`config.mk`:
```
export PLATFORM = asap7
export DESIGN_NAME = seq_div16by8
export DESIGN_NICKNAME = d
export VERILOG_FILES = /design/src/rtl/seq_div16by8.sv
export SDC_FILE = /design/constraint.sdc
export NUM_CORES = 1
export LEC_CHECK = 0
export BUFFER_PORTS_ARGS = -buffer_cell BUFx2_ASAP7_75t_R
export CORE_ASPECT_RATIO = 1.1
export CORE_UTILIZATION = 57
export CORNER = WC
export DETAILED_ROUTE_END_ITERATION = 12
export PLACE_DENSITY_LB_ADDON = 0.2
export SKIP_CTS_REPAIR_TIMING = 1
export SLEW_MARGIN = 40
export SYNTH_ARGS = -nofsm -noshare
export SYNTH_HDL_FRONTEND = slang
export SYNTH_SLANG_ARGS = --single-unit
export TNS_END_PERCENT = 5
```
`constraint.sdc`:
```
# times in ps, capacitances in fF
create_clock -name clk -period 1040 [get_ports clk]
set_input_delay 156 -clock clk [delete_from_list [all_inputs] [get_ports clk]]
set_output_delay 156 -clock clk [all_outputs]
set_load 2 [all_outputs]
```
`src/rtl/seq_div16by8.sv`:
```
// Restoring shift-subtract divider: 2*DW-bit dividend / DW-bit divisor -> quotient, remainder.
// Latency: done pulses in the cycle after the 2*DW-th CALC edge; a divide by zero reports on the accepting edge.
// Backpressure: start is sampled only when busy=0 and is ignored while a division runs.
//
// Ports:
//   clk, rst_n       rising-edge clock, asynchronous active-low reset
//   start            request; dividend/divisor are captured on the accepting edge
//   busy             high while the iterative division is running
//   done             one-cycle pulse; quotient/remainder/div_zero updated with it
//   quotient         2*DW-bit registered result (all ones on divide by zero)
//   remainder        DW-bit registered result (zero on divide by zero)
//   div_zero         set when the last accepted request had divisor==0
module seq_div16by8 #(
    parameter int DW = 8
) (
    input  logic              clk,
    input  logic              rst_n,
    input  logic              start,
    input  logic [2*DW-1:0]   dividend,
    input  logic [DW-1:0]     divisor,
    output logic              busy,
    output logic              done,
    output logic [2*DW-1:0]   quotient,
    output logic [DW-1:0]     remainder,
    output logic              div_zero
);

    localparam int NW = 2 * DW;
    localparam int CW = $clog2(NW);

    typedef enum logic {
        IDLE = 1'b0,
        CALC = 1'b1
    } state_t;

    state_t           state;
    logic [NW-1:0]    n_reg;    // dividend shifting out, quotient bits shifting in
    logic [DW-1:0]    d_reg;
    logic [DW-1:0]    r_reg;    // partial remainder, always < divisor between steps
    logic [CW-1:0]    cnt;

    logic [DW:0]      r_shift;
    logic             r_ge;
    logic [DW-1:0]    r_next;
    logic [NW-1:0]    n_next;
    logic             last_step;

    // One restoring step. The shifted remainder needs DW+1 bits, but after a
    // successful subtract the result is below the divisor, so the difference
    // fits in DW bits and can be computed without the top bit.
    always_comb begin
        r_shift   = {r_reg, n_reg[NW-1]};
        r_ge      = (r_shift >= {1'b0, d_reg});
        r_next    = r_ge ? (r_shift[DW-1:0] - d_reg) : r_shift[DW-1:0];
        n_next    = {n_reg[NW-2:0], r_ge};
        last_step = (cnt == CW'(NW - 1));
    end

    always_ff @(posedge clk or negedge rst_n) begin
        if (!rst_n) begin
            state     <= IDLE;
            n_reg     <= '0;
            d_reg     <= '0;
            r_reg     <= '0;
            cnt       <= '0;
            busy      <= 1'b0;
            done      <= 1'b0;
            quotient  <= '0;
            remainder <= '0;
            div_zero  <= 1'b0;
        end else begin
            done <= 1'b0;
            case (state)
                IDLE: begin
                    if (start) begin
                        if (divisor == '0) begin
                            // Answer immediately without entering CALC.
                            quotient  <= '1;
                            remainder <= '0;
                            div_zero  <= 1'b1;
                            done      <= 1'b1;
                        end else begin
                            n_reg <= dividend;
                            d_reg <= divisor;
                            r_reg <= '0;
                            cnt   <= '0;
                            busy  <= 1'b1;
                            state <= CALC;
                        end
                    end
                end
                CALC: begin
                    n_reg <= n_next;
                    r_reg <= r_next;
                    cnt   <= cnt + 1'b1;
                    if (last_step) begin
                        quotient  <= n_next;
                        remainder <= r_next;
                        div_zero  <= 1'b0;
                        done      <= 1'b1;
                        busy      <= 1'b0;
                        state     <= IDLE;
                    end
                end
                default: state <= IDLE;
            endcase
        end
    end

endmodule

```
==> results.sh, run 1 <==
export IMPL_critPathMostFrequentCell="BUFx2"
export IMPL_route_detailed_drc=0
export IMPL_drt_wirelength_per_cell_um=1.77
export IMPL_final_hold_violation_count=0
export IMPL_start_util_pct=58.9
export IMPL_fmax_mhz=1640
export IMPL_vias_per_cell=6.62
export IMPL_switching_share_pct=40.4
export IMPL_ir_drop_v=0.00168
export IMPL_cts_buffers=9
export IMPL_regArea_um2=24.3
export IMPL_core_area_um2=88.2
export IMPL_drt_pass1_iterations=4
export IMPL_drive_gt1_share_pct=32.1
export IMPL_netlist_instances=346
export IMPL_grt_max_degree=37
export IMPL_leakage_uw=0.555
export IMPL_use_m4_pct=2.63
export IMPL_synth_comb_area_leader="compound AO/OA/AOI/OAI gates"
export IMPL_synth_xor_area_share_pct=4.04
export IMPL_crit_type="flop to flop"
export IMPL_p_clk_share_pct=10.2
export IMPL_nFillCells=495
export IMPL_outcome="complete, no violations"
export IMPL_intPower_uw=214
export IMPL_tightest_slew_ps=163
export IMPL_cp_required_ps=1111
export IMPL_finalInstanceArea_um2=61.3
export IMPL_ys_seq_elements=64
export IMPL_multi_input_area_um2=23.6
export IMPL_grt_overflow_total=0
export IMPL_slew_violations=0
export IMPL_synth_yosys_warnings=1
export IMPL_first_global_vias=3308
export IMPL_grt_usage_pct=9.01
export IMPL_drtIter0Drc=130
export IMPL_cp_slowest_stage_delay_ps=143
export IMPL_synth_compound_area_share_pct=26.0
export IMPL_die_x_um=11.1
export IMPL_rows=36
export IMPL_cts_tree="built"
export IMPL_syn_avg_cell_area_um2=0.150
export IMPL_power_per_cell_area_nw_per_um2=5860
export IMPL_ctsHtreeMaxLevel=3
export IMPL_crit_path_top_delay_cell="DFFASRHQNx1"
export IMPL_clock_path_buffers=2
export IMPL_io_buffers=53
export IMPL_area_growth_pct=18.0
export IMPL_die_h_um=12.0
export IMPL_start_kind="flop"
export IMPL_maxCapViolations=0
export IMPL_min_period_ps=611
export IMPL_dieArea_um2=133
export IMPL_clk_pin_slew_worst_paths_ps=55
export IMPL_relSlewSlack_pct=49.2
export IMPL_p_comb_share_pct=53.9
export IMPL_gp_congestion=0.559
export IMPL_synthAdderAreaFrac_pct=1.15
export IMPL_wl_um=952
export IMPL_pwr_share_seq_pct=35.9
export IMPL_ys_flop_type="DFFASRHQNx1"
export IMPL_io_pins=54
export IMPL_dp_hpwl_um=710
export IMPL_cp_end_kind="flop"
export IMPL_async_reset_ff_share_pct=100
export IMPL_hold_class="primary input to asynchronous set/reset pin"
export IMPL_grt_setup_unrepaired="false"
export IMPL_insertedDiodeCount=0
export IMPL_gr_usage_m2_pct=19.9
export IMPL_layout_nets=490
export IMPL_synth_area_um2=52.0
export IMPL_grt_pass1_wl_um=1560
export IMPL_path_max_fanout=20
export IMPL_ant_nets=0
export IMPL_setup_tns_final_ps=0
export IMPL_post_dp_cell_area_um2=59.6
export IMPL_via_count=3569
export IMPL_ys_seq_area_share_pct=46.7
export IMPL_ys_types=42
export IMPL_grt_busiest_layer="M2"
export IMPL_p_sw_uw=145
export IMPL_cts_sinks=64
export IMPL_root_buffer="BUFx2"
export IMPL_worstPathCellList="BUFx2, INVx2, BUFx2, AO21x1, OA22x2, NAND2x1"
export IMPL_timing_clock_skew_ps=10.5
export IMPL_finalSetupViolCount=0
export IMPL_clk_latency_ps=99
export IMPL_synthSimpleGateAreaFrac_pct=14.3
export IMPL_critPathArrivalTime_ps=682
export IMPL_fin_crit_sh_pct=58.8
export IMPL_m3_usage_pct=18.3
-- power groups by stage --
stage                     combinational (uW)  sequential [uW]  clock, uW
after floorplan                          173              125          0
after global placement                   190              131          0
after detailed placement                 193              131          0
after CTS                                193              129       36.8
after global routing                     204              131       39.1
final                                    194              129       36.5
-- synthesized netlist by cell type, types with 2 or more instances --
cell	instances	area, um^2
XOR2x2	2	0.321
NOR2x1	11	0.962
OAI22x1	2	0.292
AO32x1	2	0.233
AOI21x1	33	3.85
BUFx6f	2	0.292
OR4x1	4	0.408
BUFx2	16	1.17
AO21x1	23	2.01
DFFASRHQNx1	64	24.3
AND3x1	21	1.84
MAJx2	3	0.394
XNOR2x2	10	1.60
AO22x1	5	0.656
AO221x1	3	0.437
BUFx3	2	0.175
AOI22x1	5	0.729
INVx1	44	1.92
AND2x2	12	1.05
NAND2x1	22	1.92
AO221x2	2	0.321
OAI21x1	7	0.816
OR2x2	4	0.350
OA21x2	8	0.816
OA211x2	22	2.57
-- metal layers --
layer	part of all wire (%)	routed length [um]	vias to the layer above
M5	3.8	36	0
M3	52	497	221
M7	0	0	-
M1	-	-	1348
M2	34	327	1961
M4	9.6	91	39
M6	0	0	0
-- cell families (layout without fill, tap and decap cells) --
kind of cell               after synthesis  in the layout
AOI/OAI and AO/OA                      116            116
and+or+nand+nor                         81             81
buffers and inverters                   67            125
DFF                                     64             64
xor gates and xnor gates                13             13
adders and majority gates                4              4
other                                    1             64
-- path summary, 6_finish.rpt --
check / startpoint / end / slack, ps / depth (start not counted)
max: state$_DFF_PN0_ / r_reg[7]$_DFFE_PN0P_ / 429 / 6
min: rst_n / cnt[0]$_DFFE_PN0P_ / 58 / 1
max reg2reg: state$_DFF_PN0_ / r_reg[7]$_DFFE_PN0P_ / 429 / 6
min reg2reg: n_reg[11]$_DFFE_PN0P_ / n_reg[12]$_DFFE_PN0P_ / 76 / 1
max in group asynchronous: rst_n / quotient[9]$_DFFE_PN0P_ / 816 / 2
min in group clk: n_reg[11]$_DFFE_PN0P_ / n_reg[12]$_DFFE_PN0P_ / 76 / 1
-- layout make-up --
cell class / instances / area share [%]
flip-flops and latches: 64 / 39.6
clock inverters: 5 / 0.785
inverters: 46 / 3.50
repair buffers: 63 / 7.99
well taps: 72 / 3.42
tie cells: 64 / 4.56
multi-input cells: 214 / 38.5
clock buffers: 11 / 1.64
-- through the flow --
stage / total power [uW] / cells / setup WS, ps / hold slack (ps) / utilization (%)
after global routing: 374 / 539 / 407 / 53.0 / 69.5
final: 359 / 539 / 429 / 58.5 / 69.5
after detailed placement: 324 / 521 / 416 / 84.9 / 67.6
after global placement: 320 / 516 / 422 / 84.2 / 66.9
after floorplan: 297 / 409 / 502 / 79.5 / -
after CTS: 360 / 537 / 427 / 60.4 / 69.3
-- layout by cell type (no fill, tap or decap), types with 4 or more instances in the layout --
master,count
INVx1,43
TIEHIx1,64
OA21x2,8
AND2x2,12
OR4x1,4
OA211x2,22
OR2x2,4
BUFx2,63
AO22x1,5
DFFASRHQNx1,64
AOI21x1,33
NAND2x1,22
NOR2x1,11
AO21x1,23
OAI21x1,7
AOI22x1,5
BUFx3,6
XNOR2x2,10
AND3x1,21
-- worst max-delay path: cells and delay by family (launching register included) --
family,cells,cell delay [ps]
DFF,1,143
and+or+nand+nor,1,16
buffers and inverters,3,263
AOI/OAI and AO/OA,2,156
(Power assumes the default switching activity.)
==> run 2: changes to the inputs <==
==> constraint.sdc (replaced) <==
# times in ps, capacitances in fF
create_clock -name clk -period 640 [get_ports clk]
set_input_delay 96 -clock clk [delete_from_list [all_inputs] [get_ports clk]]
set_output_delay 96 -clock clk [all_outputs]
set_load 2 [all_outputs]
==> run 2 against run 1 <==
Cell count is 0.37% lower. Wire length down 0.63%. Clock skew decreased by 0.21 ps. Sequential share of layout area up 0.12 points. First-iteration DRC count decreased by 24%. Final area fell by 0.31%. Combinational power grew 61%. Largest cell class unchanged. Largest power group unchanged. Highest routed layer unchanged.
==> results.sh, run 2 (synthesis gave the netlist of run 1 again) <==
export IMPL_ctsHtreeMaxLevel=3
export IMPL_drive_gt1_share_pct=31.8
export IMPL_dp_hpwl_um=716
export IMPL_die_h_um=12.0
export IMPL_post_dp_cell_area_um2=59.6
export IMPL_clock_path_buffers=2
export IMPL_insertedDiodeCount=0
export IMPL_grt_setup_unrepaired="false"
export IMPL_maxCapViolations=0
export IMPL_p_sw_uw=230
export IMPL_cp_required_ps=703
export IMPL_timing_clock_skew_ps=10.3
export IMPL_cts_tree="built"
export IMPL_grt_busiest_layer="M2"
export IMPL_power_per_cell_area_nw_per_um2=9550
export IMPL_leakage_uw=0.545
export IMPL_wl_um=946
export IMPL_start_kind="flop"
export IMPL_layout_nets=488
export IMPL_gr_usage_m2_pct=19.6
export IMPL_route_detailed_drc=0
export IMPL_p_clk_share_pct=10.4
export IMPL_final_hold_violation_count=0
export IMPL_via_count=3587
export IMPL_grt_usage_pct=9.05
export IMPL_path_max_fanout=9
export IMPL_fmax_mhz=1830
export IMPL_final_common_cell="BUFx2"
export IMPL_critPathArrivalTime_ps=610
export IMPL_cp_end_kind="flop"
export IMPL_nFillCells=511
export IMPL_grt_max_degree=50
export IMPL_cts_sinks=64
export IMPL_switching_share_pct=39.5
export IMPL_layout_common_cells="BUFx2 (68), DFFASRHQNx1 (64), TIEHIx1 (64)"
export IMPL_dieArea_um2=133
export IMPL_r2r_cells=6
export IMPL_finalSetupViolCount=0
export IMPL_start_util_pct=58.9
export IMPL_min_period_ps=547
export IMPL_rows=36
export IMPL_slew_violations=0
export IMPL_grt_pass1_wl_um=1590
export IMPL_io_pins=54
export IMPL_gp_congestion=0.541
export IMPL_drtIter0Drc=99
export IMPL_clk_latency_ps=94
export IMPL_io_buffers=53
export IMPL_m3_usage_pct=19.2
export IMPL_first_global_vias=3440
export IMPL_use_m4_pct=2.39
export IMPL_grt_overflow_total=0
export IMPL_outcome="complete, no violations"
export IMPL_area_growth_pct=17.6
export IMPL_crit_type="flop to flop"
export IMPL_cts_buffers=9
export IMPL_ir_drop_v=0.00282
export IMPL_tightest_slew_ps=180
export IMPL_p_comb_share_pct=53.6
export IMPL_root_buffer="BUFx2"
export IMPL_hold_class="primary input to asynchronous set/reset pin"
export IMPL_core_area_um2=88.2
export IMPL_relSlewSlack_pct=43.7
export IMPL_drt_wirelength_per_cell_um=1.76
export IMPL_die_x_um=11.1
export IMPL_intPower_uw=353
export IMPL_pwr_share_seq_pct=36.0
export IMPL_finalInstanceArea_um2=61.1
export IMPL_ant_nets=0
export IMPL_drt_pass1_iterations=4
export IMPL_clk_pin_slew_worst_paths_ps=51
export IMPL_fin_crit_sh_pct=85.5
export IMPL_vias_per_cell=6.68
export IMPL_setup_tns_final_ps=0
==> run 2: area by class of cell <==
type / instances / area, um^2 / area share [%]
timing repair buffer: 61 / 4.65 / 7.61
tap: 72 / 2.10 / 3.43
clock inverter: 1 / 0.0875 / 0.143
inverter: 46 / 2.14 / 3.51
clock buffer: 15 / 1.46 / 2.38
sequential: 64 / 24.3 / 39.7
tie: 64 / 2.80 / 4.58
multi-input combinational: 214 / 23.6 / 38.7
==> run 2: per-stage QoR <==
| stage | power, uW | setup slack (ps) | std cells | hold WS [ps] | util, % |
|---|---|---|---|---|---|
| floorplan | 483 | 162 | 409 | 67.8 | - |
| global placement | 520 | 81.3 | 517 | 83.9 | 67.0 |
| detailed placement | 526 | 77.4 | 521 | 84.8 | 67.6 |
| CTS | 585 | 94.1 | 537 | 27.0 | 69.3 |
| global route | 608 | 72.4 | 537 | 23.6 | 69.3 |
| finish | 584 | 93.0 | 537 | 27.2 | 69.3 |
==> run 2: per-layer routing <==
layer	vias up	routed length (um)	part of all wire, %
M3	195	498	53
M5	0	33	3.5
M6	0	0	0
M2	2005	333	35
M1	1346	-	-
M7	-	0	0
M4	41	80	8.5
==> run 2: final timing paths <==
check	from	end	slack [ps]
worst max-delay path	n_reg[15]$_DFFE_PN0P_	remainder[1]$_DFFE_PN0P_	93
worst min-delay path	rst_n	r_reg[2]$_DFFE_PN0P_	27
worst max register to register	n_reg[15]$_DFFE_PN0P_	remainder[1]$_DFFE_PN0P_	93
worst min register to register	n_reg[4]$_DFFE_PN0P_	n_reg[5]$_DFFE_PN0P_	76
max in group asynchronous	rst_n	n_reg[10]$_DFFE_PN0P_	453
min in group clk	divisor[6]	d_reg[6]$_DFFE_PN0P_	30
==> run 2: power groups by stage <==
stage / logic (uW) / clock network (uW) / registers (uW)
after floorplan: 281 / 0 / 202
after CTS: 314 / 61.3 / 210
final: 313 / 61.0 / 210
after global routing: 329 / 64.2 / 214
after global placement: 308 / 0 / 212
after detailed placement: 313 / 0 / 213
==> run 2: critical path, cell delays in order, from the launching register on <==
cell	delay [ps]
DFFASRHQNx1	129
OA211x2	81
AOI221x1	58
AO21x1	53
AO221x1	92
AO221x2	70
OA21x2	33
